The PDK used here is ASAP7 with modified .lib files: the timing, capacitance and power values were changed, while the .lef, .gds and wire RC files are unchanged. All results below are for the modified .lib, and differ from what the original PDK gives.

===== config.mk =====
export PLATFORM = asap7
export DESIGN_NAME = gf256_inverse_seq
export DESIGN_NICKNAME = d
export VERILOG_FILES = /design/src/rtl/gf256_inverse_seq_pkg.sv /design/src/rtl/gf256_inverse_seq_gf_mul.sv /design/src/rtl/gf256_inverse_seq.sv
export SDC_FILE = /design/constraint.sdc
export NUM_CORES = 1
export LEC_CHECK = 0
export BC_NLDM_LIB_FILES = /design/modified/asap7sc7p5t_AO_RVT_FF_nldm_211120.lib /design/modified/asap7sc7p5t_INVBUF_RVT_FF_nldm_220122.lib /design/modified/asap7sc7p5t_OA_RVT_FF_nldm_211120.lib /design/modified/asap7sc7p5t_SIMPLE_RVT_FF_nldm_211120.lib /design/modified/asap7sc7p5t_SEQ_RVT_FF_nldm_220123.lib
export BUFFER_PORTS_ARGS = -buffer_cell BUFx2_ASAP7_75t_R
export CORE_MARGIN = 1.5
export CORE_UTILIZATION = 31
export CORNER = BC
export CTS_CLUSTER_SIZE = 28
export DETAILED_ROUTE_END_ITERATION = 6
export MAX_ROUTING_LAYER = M5
export SYNTH_ARGS = -nofsm -noshare
export SYNTH_HDL_FRONTEND = slang
export SYNTH_SLANG_ARGS = --single-unit

===== constraint.sdc =====
# times in ps, capacitances in fF
create_clock -name clk -period 331 [get_ports clk]
set_input_delay 0 -clock clk [delete_from_list [all_inputs] [get_ports clk]]
set_output_delay 0 -clock clk [all_outputs]
set_load 2 [all_outputs]

===== src/rtl/gf256_inverse_seq_pkg.sv =====
// Shared definitions for the sequential GF(2^8) inverter: FSM encoding and
// field constants for the AES polynomial x^8+x^4+x^3+x+1.
package gf256_inverse_seq_pkg;

  typedef enum logic [1:0] {
    IDLE   = 2'd0,
    SQUARE = 2'd1,
    MULT   = 2'd2,
    DONE   = 2'd3
  } state_t;

  // Low byte of the field polynomial; the x^8 term is implied by the reduction.
  localparam logic [7:0] RED_POLY = 8'h1B;
  localparam logic [2:0] ROUNDS   = 3'd7;
  localparam logic [7:0] ACC_INIT = 8'h01;

endpackage : gf256_inverse_seq_pkg


===== src/rtl/gf256_inverse_seq_gf_mul.sv =====
// Combinational GF(2^8) multiplier: carry-less 8x8 product followed by
// reduction of the upper seven bits with the field polynomial.
module gf256_inverse_seq_gf_mul
  import gf256_inverse_seq_pkg::*;
(
  input  logic [7:0] a,
  input  logic [7:0] b,
  output logic [7:0] p
);

  logic [14:0] partial [8];
  logic [14:0] product;
  logic [14:0] reduced;

  genvar gi;
  generate
    for (gi = 0; gi < 8; gi++) begin : g_partial
      assign partial[gi] = b[gi] ? ({7'b0, a} << gi) : 15'h0000;
    end
  endgenerate

  always_comb begin
    product = 15'h0000;
    for (int i = 0; i < 8; i++) begin
      product = product ^ partial[i];
    end
  end

  // Fold bits 14..8 down from the top so each fold can set lower high bits
  // that are folded in a later iteration.
  always_comb begin
    reduced = product;
    for (int k = 14; k >= 8; k--) begin
      if (reduced[k]) begin
        reduced[k]          = 1'b0;
        reduced[k-8 +: 8]   = reduced[k-8 +: 8] ^ RED_POLY;
      end
    end
  end

  assign p = reduced[7:0];

endmodule : gf256_inverse_seq_gf_mul


===== src/rtl/gf256_inverse_seq.sv =====
// Sequential GF(2^8) inverter computing a^254 by square-and-multiply over
// seven rounds, sharing one multiplier between the square and multiply steps.
module gf256_inverse_seq
  import gf256_inverse_seq_pkg::*;
(
  input  logic       clk,
  input  logic       rst_n,
  input  logic       in_valid,
  output logic       in_ready,
  input  logic [7:0] in_data,
  output logic       out_valid,
  input  logic       out_ready,
  output logic [7:0] out_data
);

  state_t     state_reg, state_next;
  logic [7:0] sq_reg, sq_next;
  logic [7:0] acc_reg, acc_next;
  logic [2:0] round_reg, round_next;

  logic [7:0] mul_a;
  logic [7:0] mul_p;

  // SQUARE uses (sq, sq); MULT uses (acc, sq).
  assign mul_a = (state_reg == MULT) ? acc_reg : sq_reg;

  gf256_inverse_seq_gf_mul u_gf_mul (
    .a (mul_a),
    .b (sq_reg),
    .p (mul_p)
  );

  always_ff @(posedge clk or negedge rst_n) begin
    if (!rst_n) begin
      state_reg <= IDLE;
      sq_reg    <= 8'h00;
      acc_reg   <= 8'h00;
      round_reg <= 3'd0;
    end else begin
      state_reg <= state_next;
      sq_reg    <= sq_next;
      acc_reg   <= acc_next;
      round_reg <= round_next;
    end
  end

  always_comb begin
    state_next = state_reg;
    sq_next    = sq_reg;
    acc_next   = acc_reg;
    round_next = round_reg;
    in_ready   = 1'b0;
    out_valid  = 1'b0;
    out_data   = 8'h00;

    case (state_reg)
      IDLE: begin
        // Gated by rst_n so the port reads 0 while reset is held.
        in_ready = rst_n;
        if (in_valid) begin
          state_next = SQUARE;
          sq_next    = in_data;
          acc_next   = ACC_INIT;
          round_next = 3'd1;
        end
      end
      SQUARE: begin
        sq_next    = mul_p;
        state_next = MULT;
      end
      MULT: begin
        acc_next = mul_p;
        if (round_reg == ROUNDS) begin
          state_next = DONE;
        end else begin
          round_next = round_reg + 3'd1;
          state_next = SQUARE;
        end
      end
      DONE: begin
        out_valid = 1'b1;
        out_data  = acc_reg;
        if (out_ready) begin
          state_next = IDLE;
        end
      end
      default: begin
        state_next = IDLE;
      end
    endcase
  end

endmodule : gf256_inverse_seq


===== asap7_excerpts/config.mk =====
# Excerpt of asap7/config.mk
# A value set with ?= is a default, which the design's own settings replace.
export DONT_USE_CELLS          = *x1p*_ASAP7* *xp*_ASAP7*
export DONT_USE_CELLS          += SDF* ICG*
export MIN_ROUTING_LAYER       ?= M2
export MIN_CLK_ROUTING_LAYER   ?= M4
export MAX_ROUTING_LAYER       ?= M7

===== asap7_excerpts/tech.lef =====
# Excerpt of asap7/lef/asap7_tech_1x_201209.lef
LAYER M2
  TYPE ROUTING ;
  DIRECTION HORIZONTAL ;
  WIDTH 0.018 ;
  PITCH 0.045 0.036 ;
END M2
LAYER M3
  TYPE ROUTING ;
  DIRECTION VERTICAL ;
  PITCH 0.036 ;
  WIDTH 0.018 ;
END M3
LAYER M4
  TYPE ROUTING ;
  DIRECTION HORIZONTAL ;
  PITCH 0.048 ;
  WIDTH 0.024 ;
END M4
LAYER M5
  TYPE ROUTING ;
  DIRECTION VERTICAL ;
  PITCH 0.048 ;
  WIDTH 0.024 ;
END M5
LAYER M6
  TYPE ROUTING ;
  DIRECTION HORIZONTAL ;
  PITCH 0.064 ;
  WIDTH 0.032 ;
END M6
LAYER M7
  TYPE ROUTING ;
  DIRECTION VERTICAL ;
  PITCH 0.064 ;
  WIDTH 0.032 ;
  TYPE ROUTING ;
  DIRECTION VERTICAL ;
END M7
# Excerpt of asap7/lef/asap7sc7p5t_28_R_1x_220121a.lef
SITE asap7sc7p5t
  CLASS CORE ;
  SIZE 0.054 BY 0.270 ;
END asap7sc7p5t

===== asap7_excerpts/setRC.tcl =====
# Excerpt of asap7/setRC.tcl
# kohm/um and fF/um, for estimates until the routed wires are extracted.
set_layer_rc -layer M2 -resistance 4.62311E-02 -capacitance 1.84542E-01
set_layer_rc -layer M3 -resistance 3.63251E-02 -capacitance 1.53955E-01
set_layer_rc -layer M4 -resistance 2.03083E-02 -capacitance 1.89434E-01
set_layer_rc -layer M5 -resistance 1.93005E-02 -capacitance 1.71593E-01
set_layer_rc -layer M6 -resistance 1.18619E-02 -capacitance 1.76146E-01
set_layer_rc -layer M7 -resistance 1.25311E-02 -capacitance 1.47030E-01
set_wire_rc -signal -resistance 3.23151E-02 -capacitance 1.73323E-01
set_wire_rc -clock -resistance 5.13971E-02 -capacitance 1.44549E-01

===== asap7_excerpts/modified/cells.lib =====
/* modified .lib (not the original values) */
/* Excerpt of the modified library that the flow read. It holds, for a selection of cell families,
   the type with the most instances after synthesis of the first run. It also covers part of the
   worst setup path after synthesis of the first run. Some of that path's arcs have their delay
   table, with only the index points near the path's slews and loads. Of an arc's conditions, only
   those that set its delay on the path are kept. The other tables are samples, cut to their first
   index points. All files have the units and conditions of the first. Everything else is left out.
   */
/* /design/modified/asap7sc7p5t_AO_RVT_FF_nldm_211120.lib (modified) */
library (asap7sc7p5t_AO_RVT_FF_nldm_211120) {
  delay_model : table_lookup;
  capacitive_load_unit (1,ff);
  leakage_power_unit : "1pW";
  time_unit : "1ps";
  voltage_unit : "1V";
  nom_voltage : 0.77;
  lu_table_template (delay_template_7x7_x1) {
    variable_1 : input_net_transition;
    variable_2 : total_output_net_capacitance;
  }
  cell (AO21x1_ASAP7_75t_R) {
    area : 0.08748;
    leakage_power () {
      value : 43.468;
    }
    pin (Y) {
      direction : output;
      function : "(A1 * A2) + (B)";
      timing () {
        related_pin : "A1";
        timing_sense : positive_unate;
        timing_type : combinational;
        cell_rise (delay_template_7x7_x1) {
          index_1 ("5, 10");
          index_2 ("0.72, 1.44, 2.88");
          values ( \
            "9.47523, 11.2232, 14.3541", \
            "10.1499, 11.9007, 15.0275" \
          );
        }
      }
    }
    pin (A1) {
      direction : input;
      capacitance : 0.700609;
    }
    pin (A2) {
      direction : input;
      capacitance : 0.716615;
    }
    pin (B) {
      direction : input;
      capacitance : 0.716943;
    }
  }
}
/* /design/modified/asap7sc7p5t_INVBUF_RVT_FF_nldm_220122.lib (modified) */
library (asap7sc7p5t_INVBUF_RVT_FF_nldm_211120) {
  lu_table_template (delay_template_7x7_x1) {
    variable_1 : input_net_transition;
    variable_2 : total_output_net_capacitance;
  }
  cell (BUFx3_ASAP7_75t_R) {
    area : 0.08748;
    leakage_power () {
      value : 50.8814;
    }
    pin (Y) {
      direction : output;
      function : "A";
    }
    pin (A) {
      direction : input;
      capacitance : 0.631097;
    }
  }
  cell (BUFx6f_ASAP7_75t_R) {
    area : 0.1458;
    pin (Y) {
      direction : output;
      function : "A";
      timing () {
        related_pin : "A";
        timing_sense : positive_unate;
        timing_type : combinational;
        cell_rise (delay_template_7x7_x1) {
          index_1 ("10, 20, 40");
          index_2 ("5.76, 11.52");
          values ( \
            "18.0566, 21.6966", \
            "21.2501, 24.9059", \
            "25.6515, 29.3989" \
          );
        }
      }
    }
    pin (A) {
      direction : input;
      capacitance : 1.21318;
    }
  }
  cell (INVx1_ASAP7_75t_R) {
    area : 0.04374;
    leakage_power () {
      value : 26.4191;
    }
    pin (Y) {
      direction : output;
      function : "!A";
    }
    pin (A) {
      direction : input;
      capacitance : 0.799948;
    }
  }
  cell (INVx4_ASAP7_75t_R) {
    area : 0.08748;
    pin (Y) {
      direction : output;
      function : "!A";
      timing () {
        related_pin : "A";
        timing_sense : negative_unate;
        timing_type : combinational;
        cell_fall (delay_template_7x7_x1) {
          index_1 ("10, 20");
          index_2 ("2.88, 5.76, 11.52");
          values ( \
            "5.04917, 6.96925, 10.0485", \
            "6.34579, 8.8505, 12.7091" \
          );
        }
      }
    }
    pin (A) {
      direction : input;
      capacitance : 3.03416;
    }
  }
}
/* /design/modified/asap7sc7p5t_OA_RVT_FF_nldm_211120.lib (modified) */
library (asap7sc7p5t_OA_RVT_FF_nldm_211120) {
  lu_table_template (delay_template_7x7_x1) {
    variable_1 : input_net_transition;
    variable_2 : total_output_net_capacitance;
  }
  cell (OA211x2_ASAP7_75t_R) {
    area : 0.11664;
    leakage_power () {
      value : 42.8493;
    }
    pin (Y) {
      direction : output;
      function : "(A1 * B * C) + (A2 * B * C)";
    }
    pin (A1) {
      direction : input;
      capacitance : 0.589871;
    }
    pin (A2) {
      direction : input;
      capacitance : 0.621757;
    }
    pin (B) {
      direction : input;
      capacitance : 0.476349;
    }
    pin (C) {
      direction : input;
      capacitance : 0.487514;
    }
  }
  cell (OA21x2_ASAP7_75t_R) {
    area : 0.10206;
    pin (Y) {
      direction : output;
      function : "(A1 * B) + (A2 * B)";
      timing () {
        related_pin : "A1";
        timing_sense : positive_unate;
        timing_type : combinational;
        cell_fall (delay_template_7x7_x1) {
          index_1 ("5, 10");
          index_2 ("1.44, 2.88, 5.76, 11.52");
          values ( \
            "17.6684, 20.2534, 24.5362, 32.0616", \
            "18.7778, 21.3575, 25.6429, 33.1789" \
          );
        }
      }
    }
    pin (A1) {
      direction : input;
      capacitance : 0.674009;
    }
    pin (A2) {
      direction : input;
      capacitance : 0.706854;
    }
    pin (B) {
      direction : input;
      capacitance : 0.69359;
    }
  }
}
/* /design/modified/asap7sc7p5t_SIMPLE_RVT_FF_nldm_211120.lib (modified) */
library (asap7sc7p5t_SIMPLE_RVT_FF_nldm_250407) {
  lu_table_template (delay_template_7x7) {
    variable_1 : input_net_transition;
    variable_2 : total_output_net_capacitance;
  }
  power_lut_template (power_template_7x7) {
    variable_1 : input_transition_time;
    variable_2 : total_output_net_capacitance;
  }
  cell (AND3x1_ASAP7_75t_R) {
    area : 0.08748;
    cell_leakage_power : 24.5033;
    leakage_power () {
      value : 24.5033;
    }
    pin (Y) {
      direction : output;
      function : "(A * B * C)";
      timing () {
        related_pin : "A";
        timing_sense : positive_unate;
        timing_type : combinational;
        cell_rise (delay_template_7x7) {
          index_1 ("5, 10, 20");
          index_2 ("0.72, 1.44");
          values ( \
            "15.5534, 18.0812", \
            "16.7933, 19.3071", \
            "19.2512, 21.7781" \
          );
        }
      }
    }
    pin (A) {
      direction : input;
      capacitance : 0.744787;
    }
    pin (B) {
      direction : input;
      capacitance : 0.69819;
    }
    pin (C) {
      direction : input;
      capacitance : 0.735775;
    }
  }
  cell (NAND2x1_ASAP7_75t_R) {
    area : 0.08748;
    cell_leakage_power : 35.7812;
    leakage_power () {
      value : 35.7812;
    }
    pin (Y) {
      direction : output;
      function : "(!A) + (!B)";
      timing () {
        related_pin : "A";
        timing_sense : negative_unate;
        timing_type : combinational;
        cell_rise (delay_template_7x7) {
          index_1 ("5, 10, 20");
          index_2 ("0.72, 1.44");
          values ( \
            "7.83249, 9.85477", \
            "9.48792, 11.5223", \
            "12.4172, 14.8378" \
          );
        }
      }
    }
    pin (A) {
      direction : input;
      capacitance : 0.927923;
    }
    pin (B) {
      direction : input;
      capacitance : 0.929273;
    }
  }
  cell (NOR2x1_ASAP7_75t_R) {
    area : 0.08748;
    cell_leakage_power : 36.6983;
    leakage_power () {
      value : 36.6983;
    }
    pin (Y) {
      direction : output;
      function : "(!A * !B)";
      timing () {
        related_pin : "A";
        timing_sense : negative_unate;
        timing_type : combinational;
        cell_rise (delay_template_7x7) {
          index_1 ("5, 10");
          index_2 ("0.72, 1.44");
          values ( \
            "5.69748, 7.28375", \
            "6.72087, 8.35777" \
          );
        }
      }
      internal_power () {
        related_pin : "B";
        rise_power (power_template_7x7) {
          index_1 ("5, 10");
          index_2 ("0.72, 1.44, 2.88");
          values ( \
            "0.54781, 0.56047, 0.570652", \
            "0.533735, 0.544234, 0.55807" \
          );
        }
      }
    }
    pin (A) {
      direction : input;
      capacitance : 0.936918;
    }
    pin (B) {
      direction : input;
      capacitance : 0.949603;
    }
  }
  cell (OR2x2_ASAP7_75t_R) {
    area : 0.08748;
    cell_leakage_power : 60.8754;
    leakage_power () {
      value : 60.8754;
    }
    pin (Y) {
      direction : output;
      function : "(A) + (B)";
      timing () {
        related_pin : "A";
        timing_sense : positive_unate;
        timing_type : combinational;
        cell_rise (delay_template_7x7) {
          index_1 ("5, 10");
          index_2 ("1.44, 2.88, 5.76");
          values ( \
            "17.1404, 19.9668, 24.9493", \
            "19.0133, 21.8323, 26.8241" \
          );
        }
      }
    }
    pin (A) {
      direction : input;
      capacitance : 0.453554;
    }
    pin (B) {
      direction : input;
      capacitance : 0.451913;
    }
  }
  cell (TIEHIx1_ASAP7_75t_R) {
    area : 0.04374;
    cell_leakage_power : 0.518908;
    leakage_power () {
      value : 0.518908;
    }
    pin (H) {
      direction : output;
      function : "1";
    }
  }
  cell (XNOR2x1_ASAP7_75t_R) {
    area : 0.17496;
    pin (Y) {
      direction : output;
      function : "(A * B) + (!A * !B)";
      timing () {
        related_pin : "B";
        timing_sense : positive_unate;
        timing_type : combinational;
        when : "A";
        cell_fall (delay_template_7x7) {
          index_1 ("10, 20");
          index_2 ("1.44, 2.88, 5.76, 11.52");
          values ( \
            "18.318, 21.8926, 28.6158, 41.7484", \
            "21.6702, 25.2466, 31.993, 45.1155" \
          );
        }
      }
    }
    pin (A) {
      direction : input;
      capacitance : 1.76528;
    }
    pin (B) {
      direction : input;
      capacitance : 1.7842;
    }
  }
  cell (XNOR2x2_ASAP7_75t_R) {
    area : 0.16038;
    cell_leakage_power : 87.9881;
    leakage_power () {
      value : 87.9881;
    }
    pin (Y) {
      direction : output;
      function : "(A * B) + (!A * !B)";
      internal_power () {
        related_pin : "B";
        rise_power (power_template_7x7) {
          index_1 ("5, 10, 20");
          index_2 ("1.44, 2.88, 5.76");
          values ( \
            "1.76814, 1.79604, 1.81972", \
            "1.75125, 1.77748, 1.80261", \
            "1.74101, 1.76777, 1.79313" \
          );
        }
      }
    }
    pin (A) {
      direction : input;
      capacitance : 1.13635;
    }
    pin (B) {
      direction : input;
      capacitance : 1.06506;
    }
  }
}
/* /design/modified/asap7sc7p5t_SEQ_RVT_FF_nldm_220123.lib (modified) */
library (asap7sc7p5t_SEQ_RVT_FF_nldm_220123) {
  lu_table_template (delay_template_7x7) {
    variable_1 : input_net_transition;
    variable_2 : total_output_net_capacitance;
  }
  power_lut_template (passive_power_template_7x1) {
    variable_1 : input_transition_time;
  }
  cell (DFFASRHQNx1_ASAP7_75t_R) {
    area : 0.37908;
    leakage_power () {
      value : 93.4288;
    }
    pin (QN) {
      direction : output;
      function : "IQN";
      timing () {
        related_pin : "CLK";
        timing_sense : non_unate;
        timing_type : rising_edge;
        cell_rise (delay_template_7x7) {
          index_1 ("5, 10");
          index_2 ("0.72, 1.44");
          values ( \
            "33.2495, 36.4282", \
            "34.6131, 37.8009" \
          );
        }
      }
    }
    pin (CLK) {
      direction : input;
      capacitance : 0.452837;
      internal_power () {
        when : "(!D * !RESETN * !SETN * !QN)";
        rise_power (passive_power_template_7x1) {
          index_1 ("5, 10");
          values ( \
            "0.291015, 0.286804" \
          );
        }
      }
    }
    pin (D) {
      direction : input;
      capacitance : 0.561086;
    }
    pin (RESETN) {
      direction : input;
      capacitance : 0.722618;
    }
    pin (SETN) {
      direction : input;
      capacitance : 1.04801;
    }
    ff (IQN,IQNN) {
      clear : "!SETN";
      clocked_on : "CLK";
      next_state : "!D";
      preset : "!RESETN";
    }
  }
}

(results with the modified .lib)
==> After elaboration in Yosys (flattened, before gate mapping) <==
Cells that the tools add are included.
{ "totals": {"reg_bits": 21, "output_inout_bits": 10, "elab_cells": 63} }
{ "classes": {"n_addsub": 1, "eq_ne": 7, "n_mux": 30, "bitwise": 14, "n_reduce_logical": 7} }
{ "ops": {"columns": ["op", "n"], "rows": [
  ["$xor A15 B15 Y15", 7],
  ["$mux W8", 5],
  ["$mux W5", 7],
  ["$pmux W8 S2", 2],
  ["$not A4 Y4", 7],
  ["$mux W15", 1],
  ["$mux W14", 1],
  ["$mux W13", 1],
  ["$mux W12", 1],
  ["$mux W11", 1],
  ["$mux W10", 1],
  ["$mux W9", 1],
  ["$pmux W2 S4", 1],
  ["$mux W2", 3],
  ["$mux W3", 2],
  ["$ne A2 B2 Y1 const B", 3],
  ["$pmux W3 S2", 1],
  ["$reduce_and A2 Y1", 3],
  ["$eq A2 B2 Y1 const B", 2],
  ["$reduce_bool A2 Y1", 2],
  ["$add A3 B1 Y3 const B", 1],
  ["$eq A3 B3 Y1 const B", 1],
  ["$reduce_and A3 Y1", 1],
  ["$eq A2 B1 Y1 const B", 1],
  ["2 further kinds", 3]
]} }

==> Logic depth before layout (Yosys ltp) <==
Gate-level depths: netlist of the first run.
{ "logic_depth": {"word_depth": 25, "depth_mapped": 12, "ltp_nobuf": 10} }

==> Cells and area by module <==
Synthesis of the first run repeated with hierarchy kept, for this count alone.
{ "hier_totals": {"cells_unflattened": 284, "area_unflattened_um2": 37.981} }
{ "by_module_without_submodules": {"columns": ["module", "n_inst", "cells_per_inst", "area_each_um2", "seq_area_each_um2"], "rows": [
  ["gf256_inverse_seq_gf_mul", 1, 154, 20.193, 0.000],
  ["gf256_inverse_seq", 1, 130, 17.788, 7.961]
]} }

==> Worst setup path after synthesis of the first run <==
OpenSTA, ideal clock, no wires.
{ "synth_timing": {"kind": "reg-to-reg", "from": "reg acc_reg[7]", "to": "reg acc_reg[3]", "arrival_time_ps": 270.1, "setup_slack_ps": 46.9, "stages_incl_launch_ff": 12, "n_path_buf": 1, "synth_period_minus_slack_ps": 284.1, "path_cell_list": "DFFASRHQNx1 > BUFx6f > INVx4 > OA211x2 > OA21x2 > XNOR2x1 > XNOR2x1 > XNOR2x1 > XNOR2x1 > XNOR2x1 > XOR2x1 > OAI22x1"} }
{ "synth_via": {"elab_chain_cells": 16, "elab_cells_between_ends": 27, "cone_classes": "15 x mux; 12 x bitwise"} }
{ "synth_lines": {"columns": ["item", "line", "text"], "rows": [
  ["from (decl)", "gf256_inverse_seq.sv:18", "logic [7:0] acc_reg, acc_next;"],
  ["from (signal assigned)", "gf256_inverse_seq.sv:42", "acc_reg <= acc_next;"],
  ["$mux W8 (*)", "gf256_inverse_seq.sv:25", "assign mul_a = (state_reg == MULT) ? acc_reg : sq_reg;"],
  ["$mux W9", "gf256_inverse_seq_gf_mul.sv:18", "assign partial[gi] = b[gi] ? ({7'b0, a} << gi) : 15'h0000;"],
  ["$xor A15 B15 Y15 (6 in series)", "gf256_inverse_seq_gf_mul.sv:25", "product = product ^ partial[i];"],
  ["$xor A15 B15 Y15 (*)", "gf256_inverse_seq_gf_mul.sv:25", null],
  ["$mux W5", "gf256_inverse_seq_gf_mul.sv:34", "if (reduced[k]) begin"],
  ["$not A4 Y4 (no line)", null, null],
  ["$mux W5", "gf256_inverse_seq_gf_mul.sv:34", null],
  ["$not A4 Y4 (no line)", null, null],
  ["$mux W5", "gf256_inverse_seq_gf_mul.sv:34", null],
  ["$mux W5 (*)", "gf256_inverse_seq_gf_mul.sv:34", null],
  ["$pmux W8 S2 (*)", "gf256_inverse_seq.sv:56", "case (state_reg)"]
]} }
Mark *: on every way between the ends. The rest lies on a longest branch, timed or not.
A chain may end at the register's enable or synchronous reset.

==> Final worst setup path of the first run <==
{ "layout_timing": {"from": "reg state_reg[0]", "to": "reg sq_reg[3]"} }
{ "layout_via": {"elab_chain_cells": 18, "elab_cells_between_ends": 36, "cone_classes": "3 x eq/ne; 17 x mux; 13 x bitwise; 3 x reduce/logical"} }
{ "layout_lines": {"columns": ["item", "line", "text"], "rows": [
  ["from (decl)", "gf256_inverse_seq.sv:16", "state_t state_reg, state_next;"],
  ["from (signal assigned)", "gf256_inverse_seq.sv:40", "state_reg <= state_next;"],
  ["$eq A2 B2 Y1", "gf256_inverse_seq.sv:25", null],
  ["$mux W8", "gf256_inverse_seq.sv:25", null],
  ["$mux W8 or $mux W9 (tied branches)", "gf256_inverse_seq_gf_mul.sv:18", null],
  ["$xor A15 B15 Y15 (7 in series)", "gf256_inverse_seq_gf_mul.sv:25", null],
  ["$not A4 Y4 (no line)", null, null],
  ["$mux W5", "gf256_inverse_seq_gf_mul.sv:34", null],
  ["$not A4 Y4 (no line)", null, null],
  ["$mux W5 (2 in series)", "gf256_inverse_seq_gf_mul.sv:34", null],
  ["$not A4 Y4 (no line)", null, null],
  ["$mux W5", "gf256_inverse_seq_gf_mul.sv:34", null],
  ["$pmux W8 S2", "gf256_inverse_seq.sv:56", null],
  ["to (signal assigned)", "gf256_inverse_seq.sv:41", "sq_reg <= sq_next;"],
  ["to (decl)", "gf256_inverse_seq.sv:17", "logic [7:0] sq_reg, sq_next;"]
]} }
Several ways; a longest one is shown, not always the timed one.

==> Cells and area after synthesis of the first run, for the excerpt's cell types <==
{ "synth_cell_usage": {"columns": ["lib_cell", "n", "total_area_um2"], "rows": [
  ["XNOR2x2", 45, 7.217],
  ["NOR2x1", 38, 3.324],
  ["DFFASRHQNx1", 21, 7.961],
  ["AO21x1", 20, 1.750],
  ["OR2x2", 20, 1.750],
  ["INVx1", 19, 0.831],
  ["XNOR2x1", 17, 2.974],
  ["AND3x1", 15, 1.312],
  ["OA211x2", 9, 1.050],
  ["OA21x2", 8, 0.816],
  ["BUFx3", 8, 0.700],
  ["BUFx6f", 4, 0.583],
  ["NAND2x1", 4, 0.350],
  ["INVx4", 2, 0.175],
  ["TIEHIx1", 1, 0.044],
  ["types not in the excerpt (18)", 59, 7.159],
  ["all cells", 290, 37.995]
]} }

==> Worst setup path after synthesis of the first run, arc by arc <==
OpenSTA, ideal clock, no wires.
{ "synth_path_start": {"kind": "reg-to-reg", "launch_clk_at_ps": 0.0} }
{ "synth_arcs": {"columns": ["lib_cell", "pins", "edges", "in_slew_ps", "fanout", "load_cap_fF", "cell_delay_ps"], "rows": [
  ["DFFASRHQNx1", "CLK -> QN", "rise -> rise", 0.0, 1, 1.21, 34.1],
  ["BUFx6f", "A -> Y", "rise -> rise", 15.2, 10, 10.18, 22.5],
  ["INVx4", "A -> Y", "rise -> fall", 17.1, 5, 2.98, 6.1],
  ["OA211x2", "C -> Y", "fall -> fall", 7.0, 1, 0.67, 27.3],
  ["OA21x2", "A1 -> Y", "fall -> fall", 9.7, 3, 4.67, 23.9],
  ["XNOR2x1", "A -> Y", "fall -> fall", 16.6, 1, 1.78, 21.1],
  ["XNOR2x1", "B -> Y", "fall -> fall", 15.9, 1, 1.78, 21.2],
  ["XNOR2x1", "B -> Y", "fall -> fall", 16.6, 1, 1.78, 21.4],
  ["XNOR2x1", "B -> Y", "fall -> fall", 16.6, 3, 3.95, 26.6],
  ["XNOR2x1", "A -> Y", "fall -> fall", 26.7, 2, 3.54, 27.8],
  ["XOR2x1", "A -> Y", "fall -> fall", 25.7, 2, 2.56, 26.9],
  ["OAI22x1", "A2 -> Y", "fall -> rise", 22.5, 1, 0.56, 11.3]
]} }
{ "synth_capture": {"arrival_time_ps": 270.1, "required_ps": 317.0, "setup_slack_ps": 46.9} }

(results with the modified .lib)
==> results of run 1 <==
-- metrics by stage --
step / area (um^2) / util (%) / hold slack, ps / setup WS [ps] / instances
2_1_floorplan: 38.9 / - / -15.2 / 46.9 / 310
3_5_place_dp: 41.9 / 35.3 / 13.7 / 28.2 / 404
5_1_grt: 44.7 / 37.6 / 3.62 / 0.580 / 439
4_1_cts: 44.7 / 37.6 / 3.47 / 12.1 / 439
6_report: 44.7 / 37.6 / 2.87 / 9.88 / 439
3_3_place_gp: 41.9 / 35.3 / 13.7 / 30.2 / 404
-- metal layers --
layer / GRT usage [%] / wire [um] / up-vias / part of all wire [%]
M6: - / 0 / 0 / 0
M4: 0.742 / 64 / 15 / 7.7
M3: 11.1 / 428 / 149 / 52
M7: - / 0 / - / 0
M2: 12.7 / 323 / 1554 / 39
M1: - / - / 1045 / -
M5: 0.741 / 13 / 0 / 1.6
-- worst max-delay path, stage by stage, from the launching register on --
cell,delay [ps]
DFFASRHQNx1,53
BUFx3,31
AND3x1,22
AO21x1,15
NOR2x1,8
XNOR2x2,25
XNOR2x2,36
XNOR2x1,31
XNOR2x1,30
XOR2x1,29
AOI221x1,10
BUFx2,18
-- cell type report --
type | count | share of cell area (%)
Tie cell | 21 | 2.05
Clock buffer | 4 | 1.21
Multi-Input combinational cell | 225 | 60.1
Sequential cell | 21 | 17.8
Tap cell | 80 | 5.21
Timing Repair Buffer | 67 | 11.4
Inverter | 21 | 2.25
-- worst max-delay path by stage --
stage | slack, ps | end | from
after floorplan | 47 | acc_reg[3] | acc_reg[7]
after global placement | 30 | acc_reg[3] | state_reg[0]
after detailed placement | 28 | acc_reg[3] | state_reg[0]
after CTS | 12 | sq_reg[3] | state_reg[0]
after global routing | 0.6 | sq_reg[3] | state_reg[0]
final | 10 | sq_reg[3] | state_reg[0]
-- kinds of logic after synthesis --
family / Yosys count
other cells: 1
flops: 21
xor+xnor: 66
simple gates: 94
compound gates: 65
buf+inv: 43
-- synth_stat cells, drive strengths merged, types with 3 or more instances --
cell type,number
AND2,10
AND3,15
AO21,20
AO221,5
AOI221,4
BUF,22
DFFASRHQN,21
INV,21
NAND2,5
NOR2,38
OA21,8
OA211,9
OAI21,5
OAI22,5
OR2,20
OR3,3
OR4,3
XNOR2,62
XOR2,4
-- timing repair --
item | in CTS | in global routing
hold buffers | 31 | 0
resized for setup | 0 | 0
endpoints found under the hold margin | 42 | 0
==> impl_results.md, run 1 <==
- Commonest non-fill, non-tap cell in the layout: BUFx2
- WL/cell: 1.89 um
- Critical Path RT: 369 ps
- Synthesized instance count: 290
- Vias in the first global route: 2583
- Clock Tree Buf Depth: 2
- Worst Path Arrival: 360 ps
- Nets: 372
- Number of buffers added on ports: 21
- I/O Pins: 22
- Hold Path Sink: round_reg[1]
- Worst-margin pin slew: 81.9 ps
- 1st-pass router iterations: 3
- Area share of and/or/nand/nor cells after synthesis: 22.1%
- Setup TNS: 0 ps
- Most frequent cells in the layout: 52 x BUFx2, 45 x XNOR2x2, 38 x NOR2x1
- Maxcap violations: 0
- Total track usage: 6.85%
- Post-DRT Antenna Nets: 0
- Post-synthesis sequential area ratio: 21.0%
- Main synth FF type: DFFASRHQNx1
- Critical path peak fanout: 8
- Total routed wirelength: 830 um
- Critical path type: reg2reg
- Critical Path Start Type: flop
- Compound-Gate Fraction of Synth Area: 20.1%
- Core Rows: 40
- Via Count: 2763
- Worst reg2reg path endpoint: sq_reg[3]
- Crit end category: flop
- Clock-pin slew on the worst setup and hold paths: 20 ps
- Synthesis-stage register bit count: 21
- Final period util: 97.0%
- Post-Syn Area per Cell: 0.131 um^2
- Detailed placer's ending HPWL: 650 um
- Adder-Cell Fraction of Synth Area: 0%
- RSZ-0062 raised after global routing: false
- Layout area overhead: 17.8%
- Max-slew headroom: 74.4%
- Filler cells: 572
- Post-synthesis xor/xnor area fraction: 28.6%
- DR vias/cell: 6.29
- Iteration-0 DRC Markers: 32
- Synth Cell Area: 38.0 um^2
- Multi-input logic area: 26.9 um^2
- Sink Count: 21
- Starting density of the core: 31.9%
- Clk_skew: 2.78 ps
- Hold path cells: 4
- Drt drc: 0
- Largest net degree at the start of global routing: 22
- Routability cong.: 0.610
- Area share of the largest cell type after synthesis: 21.0%
- Yosys Warn Count: 1
- Overflow after GRT: 0
- Yosys cell types: 33
- Area contributors post-synth: DFFASRHQNx1 21%, XNOR2x2 19%, NOR2x1 8.7%, XNOR2x1 7.8%, AO21x1 4.6%
- Hold path startpoint: in_valid
- Fmax: 3110 MHz
- Final hold vios: 0
- Main combinational cell family by area after synthesis: XOR/XNOR gates
- Die Y: 14.1 um
- TritonCTS Buffers: 3
- Clock latency on the worst-skew pair: 49 ps
- Die Wd: 14.1 um
- Crit Reg-Reg Startpoint: state_reg[0]
- H-Tree Depth: 1
- TritonCTS clock tree: done
- Outcome: finished, final reports clean
- Clock period minus worst slack: 321 ps
- # diodes: 0
- Register area: 7.96 um^2
- Final Max Slew Viols: 0
- CORE AREA: 119 um^2
- Post-CTS setup buffer count: 0
- Setup violations, final: 0
- Die footprint: 198 um^2
- First-pass GRT wire length: 1340 um
- Register-to-Register Path Depth: 11
- CTS Root Cell: BUFx4
- FF-to-FF setup slack: 10 ps
- Yosys top cell by area: DFFASRHQNx1
- Worst hold path type: in2reg
- Share of cells above drive strength 1: 47.1%
- Ys async rst share: 100%
Power of run 1 is left out: the tool's default activity adds up to more than one toggle a clock period on the data nets, which glitch-free logic cannot reach.
==> run 2: changes to the inputs <==
--- a/config.mk
+++ b/config.mk
@@ -9,3 +9,3 @@
 export BUFFER_PORTS_ARGS = -buffer_cell BUFx2_ASAP7_75t_R
-export CORE_MARGIN = 1.5
+export CORE_MARGIN = 1
 export CORE_UTILIZATION = 31
@@ -14,2 +14,3 @@
 export DETAILED_ROUTE_END_ITERATION = 6
+export HOLD_SLACK_MARGIN = 8.0
 export MAX_ROUTING_LAYER = M5
==> constraint.sdc (replaced) <==
# times in ps, capacitances in fF
create_clock -name clk -period 331 [get_ports clk]
set_input_delay 49.65 -clock clk [delete_from_list [all_inputs] [get_ports clk]]
set_output_delay 49.65 -clock clk [all_outputs]
set_load 2 [all_outputs]
(results with the modified .lib)
==> run 2 against run 1 <==
Against the previous run:
- worst setup slack better by 8.4 ps
- register-to-register slack better by 8 ps
- fmax increased by 2.7%
- wire length is 0.60% lower
==> impl_results.md, run 2 (synthesized netlist as in run 1, its figures left out) <==
- Outcome: finished, final reports clean
- Clock-pin slew on the worst setup and hold paths: 20 ps (about the same)
- TritonCTS clock tree: done
- Number of buffers added on ports: 21 (unchanged)
- # diodes: 0 (unchanged)
- Final period util: 94.5% (-2.5 points)
- Largest net degree at the start of global routing: 23 (+4.5%)
- First-pass GRT wire length: 1290 um (-4.2%)
- DR vias/cell: 6.49 (+3.1%)
- Final Max Slew Viols: 0 (unchanged)
- Crit end category: flop
- Register-to-Register Path Depth: 10 (-1)
- Clock period minus worst slack: 313 ps (-8.36 ps)
- Post-CTS Hold Buffers: 0 (-100%)
- Die Wd: 13.1 um (-7.1%)
- Die footprint: 171 um^2 (-14%)
- Detailed placer's ending HPWL: 648 um (-0.26%)
- CTS resizes: 0 (unchanged)
- Critical Path Start Type: flop
- Worst Path Arrival: 350 ps (-9 ps)
- Filler cells: 574 (+0.35%)
- Via Count: 2648 (-4.2%)
- CTS Root Cell: BUFx4
- Max-slew headroom: 73.1% (-1.3 points)
- Fmax: 3200 MHz (+2.7%)
- Worst hold path type: in2reg
- Total routed wirelength: 825 um (-0.60%)
- Hold Path Sink: state_reg[1]
- Worst-margin pin slew: 86.1 ps (+4.19 ps)
- Setup violations, final: 0 (unchanged)
- Drt drc: 0 (unchanged)
- Post-DRT Antenna Nets: 0 (unchanged)
- Post-CTS setup buffer count: 0 (unchanged)
- Clock latency on the worst-skew pair: 49 ps (about the same)
- Nets: 341 (-8.3%)
- Vias in the first global route: 2420 (-6.3%)
- Critical path type: reg2reg
- 1st-pass router iterations: 3 (unchanged)
- Core Rows: 40 (unchanged)
- Worst reg2reg path endpoint: acc_reg[3]
- CORE AREA: 119 um^2 (unchanged)
- Die Y: 13.1 um (-7.1%)
- Clock Tree Buf Depth: 2 (unchanged)
- Routability cong.: 0.617 (+1.2%)
- Final hold vios: 0 (unchanged)
- Total track usage: 7.83% (+0.98 points)
- Clk_skew: 2.82 ps (+0.0450 ps)
- Register area: 7.96 um^2 (unchanged)
- Layout area overhead: 11.4%
- Sink Count: 21 (unchanged)
- Critical path peak fanout: 10 (+2)
- FF-to-FF setup slack: 18 ps (+8 ps)
- WL/cell: 2.02 um (+6.9%)
- Multi-input logic area: 26.9 um^2 (unchanged)
- H-Tree Depth: 1 (unchanged)
- Maxcap violations: 0 (unchanged)
- Starting density of the core: 31.9% (unchanged)
- Critical Path RT: 368 ps (about the same)
- Crit Reg-Reg Startpoint: acc_reg[7]
- Overflow after GRT: 0 (unchanged)
- Most frequent cells in the layout: 45 x XNOR2x2, 38 x NOR2x1, 22 x BUFx2
- Iteration-0 DRC Markers: 13 (-59%)
- Commonest non-fill, non-tap cell in the layout: XNOR2x2
- RSZ-0062 raised after global routing: false
- Hold path cells: 2 (-2)
- Hold path startpoint: out_ready
- I/O Pins: 22 (unchanged)
- TritonCTS Buffers: 3 (unchanged)
- Setup TNS: 0 ps (unchanged)
- Share of cells above drive strength 1: 42.1% (-5.0 points)
run 2: cell count changes in the layout (fill, tap and decap cells not counted):
cell	previous run	this run
BUFx2	52	22
BUFx12	1	0
run 2: critical path: stages, from the launching register on:
cell and delay (ps):
DFFASRHQNx1 69, INVx4 11, OA211x2 31, OA21x2 25, XNOR2x1 22, XNOR2x1 21, XNOR2x1 22, XNOR2x1 29
XNOR2x1 29, XOR2x1 28, OAI22x1 13
run 2: layer usage:
metal | wire length (um) | vias to the layer above | GRT usage, % | part of all wire, %
M1 | - | 980 | - | -
M2 | 334 | 1516 | 15.0 | 40
M3 | 426 | 134 | 12.6 | 52
M4 | 51 | 18 | 0.643 | 6.2
M5 | 12 | 0 | 0.738 | 1.5
M6 | 0 | 0 | - | 0
M7 | 0 | - | - | 0
run 2: worst max-delay path by stage:
stage / start / cells past startpoint / slack, ps / end
after floorplan: acc_reg[7] / 11 / 47 / acc_reg[3]
after global placement: acc_reg[7] / 10 / 18 / acc_reg[3]
after detailed placement: acc_reg[7] / 10 / 19 / acc_reg[3]
after CTS: acc_reg[7] / 10 / 16 / acc_reg[3]
after global routing: acc_reg[7] / 10 / 8 / acc_reg[3]
final: acc_reg[7] / 10 / 18 / acc_reg[3]
run 2: cell type report:
| class | instances | area share [%] |
|---|---|---|
| repair buffers | 36 | 6.72 |
| multi-input cells | 225 | 63.5 |
| tie cells | 21 | 2.17 |
| well taps | 80 | 5.51 |
| inverters | 21 | 2.38 |
| clock buffers | 4 | 0.896 |
| flip-flops and latches | 21 | 18.8 |
run 2: stage by stage:
step	hold WS, ps	worst slack [ps]	util (%)	instance area (um^2)	instances
2_1_floorplan	34.4	46.9	-	38.9	310
3_3_place_gp	41.4	17.7	35.3	41.9	404
3_5_place_dp	41.5	18.7	35.3	41.9	404
4_1_cts	10.1	16.0	35.6	42.3	408
5_1_grt	9.34	8.34	35.6	42.3	408
6_report	10.3	18.2	35.6	42.3	408
Power of run 2 is left out for the same reason.
==> run 3: changes to the inputs <==
- clock period: 331 -> 360 ps (I/O delays scaled with it)
(results with the modified .lib)
==> run 3 against run 2 <==
Against the previous run:
- critical endpoint is now acc_reg[5]
- core utilization decreased by 0.32 points
- hold slack better by 3.5 ps
- worst setup slack better by 27 ps
- highest routed layer unchanged
- wire length up 1.9%
- clock skew shrank 0.16 ps
- count of clock-buffer cells in the layout stayed put
- critical path depth unchanged
- final cell count shrank 1.2%
==> impl_results.md, run 3 (synthesized netlist as in run 1, its figures left out) <==
- Die Y: 13.1 um (unchanged)
- Setup violations, final: 0 (unchanged)
- Final Util: 35.3% (-0.32 points)
- Drt drc: 0 (unchanged)
- Post-CTS setup buffer count: 0 (unchanged)
- Iteration-0 DRC Markers: 56 (+43)
- Crit Reg-Reg Startpoint: state_reg[0]
- Via Count: 2642 (-0.23%)
- Overflow after GRT: 0 (unchanged)
- CORE AREA: 119 um^2 (unchanged)
- Sink Count: 21 (unchanged)
- Slowest library cell on the worst path: DFFASRHQNx1
- CP cell instances: BUFx6f, AND3x1, AO21x1, OR2x2, XNOR2x2, XNOR2x1, XNOR2x2, XNOR2x2, XNOR2x1, OAI22x1
- Clock Tree Buf Depth: 2 (unchanged)
- Largest net degree at the start of global routing: 25 (+8.7%)
- I/O Pins: 22 (unchanged)
- Worst reg2reg path endpoint: acc_reg[5]
- Placed Cells: 399 (-1.2%)
- Core Rows: 40 (unchanged)
- Setup TNS: 0 ps (unchanged)
- Total routed wirelength: 841 um (+1.9%)
- Hold Slack: 13.8 ps (+3.47 ps)
- Maxcap violations: 0 (unchanged)
- DR vias/cell: 6.56 (+1.0%)
- Total track usage: 7.91% (+0.075 points)
- TritonCTS Buffers: 3 (unchanged)
- Post-DRT Antenna Nets: 0 (unchanged)
- Crit end category: flop
- Worst hold path type: in2reg
- Most frequent cells in the layout: 45 x XNOR2x2, 38 x NOR2x1, 22 x BUFx2
- Register-to-Register Path Depth: 10 (unchanged)
- Max-slew headroom: 72.7% (-0.39 points)
- Commonest non-fill, non-tap cell in the layout: XNOR2x2
- Clk_skew: 2.66 ps (-0.159 ps)
- RSZ-0062 raised after global routing: false
- Worst-margin pin slew: 87.3 ps (+1.25 ps)
- Buf+Inv Stages, Crit Path: 1 (unchanged)
- Critical path type: reg2reg
- TritonCTS clock tree: done
- Post-CTS Hold Buffers: 0 (unchanged)
- H-Tree Depth: 1 (unchanged)
- Critical Path Start Type: flop
- Critical Path Max Stage Delay: 51 ps (-18 ps)
- Worst Path Arrival: 351 ps (about the same)
- Final period util: 87.4% (-7.1 points)
- WP depth: 10 (unchanged)
- Clock latency on the worst-skew pair: 49 ps (about the same)
- First-pass GRT wire length: 1300 um (+1.2%)
- Fmax: 3180 MHz (-0.61%)
- Layout area overhead: 10.4%
- CTS resizes: 0 (unchanged)
- Vias in the first global route: 2486 (+2.7%)
- Critical Path RT: 397 ps (+28 ps)
- Worst Setup EP: acc_reg[5]
- Detailed placer's ending HPWL: 657 um (+1.4%)
- Outcome: finished, final reports clean
- Clock-pin slew on the worst setup and hold paths: 21 ps (about the same)
- 1st-pass router iterations: 4 (+1)
- Share of cells above drive strength 1: 41.2% (-0.90 points)
- Most frequent CP cell: XNOR2x2
- # diodes: 0 (unchanged)
- Delay-heaviest family, CP: XOR/XNOR gates
- Final Max Slew Viols: 0 (unchanged)
- CTS Root Cell: BUFx4
- Number of buffers added on ports: 21 (unchanged)
- Starting density of the core: 31.9% (unchanged)
- Final hold vios: 0 (unchanged)
- Clock period minus worst slack: 315 ps (+1.91 ps)
- Routability cong.: 0.626 (+1.5%)
- WL/cell: 2.09 um (+3.2%)
- Die footprint: 171 um^2 (unchanged)
- Die Wd: 13.1 um (unchanged)
- FF-to-FF setup slack: 45 ps (+27 ps)
- Launch point of the critical path: state_reg[0]
- Final Non-Filler Cells: 403 (-1.2%)
- Nets: 336 (-1.5%)
- Critical path peak fanout: 24 (+14)
## run 3: layer usage
metal,GRT usage (%),wire [um],vias to the layer above
M5,0.811,13,0
M1,-,-,967
M6,-,0,0
M4,0.690,53,16
M2,14.7,337,1513
M3,13.0,437,146
M7,-,0,-
## run 3: through the flow
| step | instance area [um^2] | setup WS [ps] |
|---|---|---|
| floorplan | 38.9 | 75.9 |
| global placement | 41.6 | 50.2 |
| detailed placement | 41.6 | 52.0 |
| CTS | 41.9 | 48.0 |
| global route | 41.9 | 38.3 |
| finish | 41.9 | 45.3 |
## run 3: how the worst min path moves through the flow
stage	startpoint	to	cells past startpoint
3_3_place_gp	round_reg[0]	round_reg[0]	1
2_1_floorplan	rst_n	acc_reg[0]	0
3_5_place_dp	round_reg[0]	round_reg[0]	1
5_1_grt	out_ready	state_reg[1]	2
6_report	out_ready	state_reg[1]	2
4_1_cts	out_ready	state_reg[1]	2
## run 3: area by class of cell
class / count / area, um^2
flip-flops and latches: 21 / 7.96
multi-input cells: 225 / 26.9
tie cells: 21 / 0.919
fillers: 580 / 77.0
inverters: 21 / 1.01
repair buffers: 31 / 2.46
well taps: 80 / 2.33
clock buffers: 4 / 0.379
Power of run 3 is left out for the same reason.
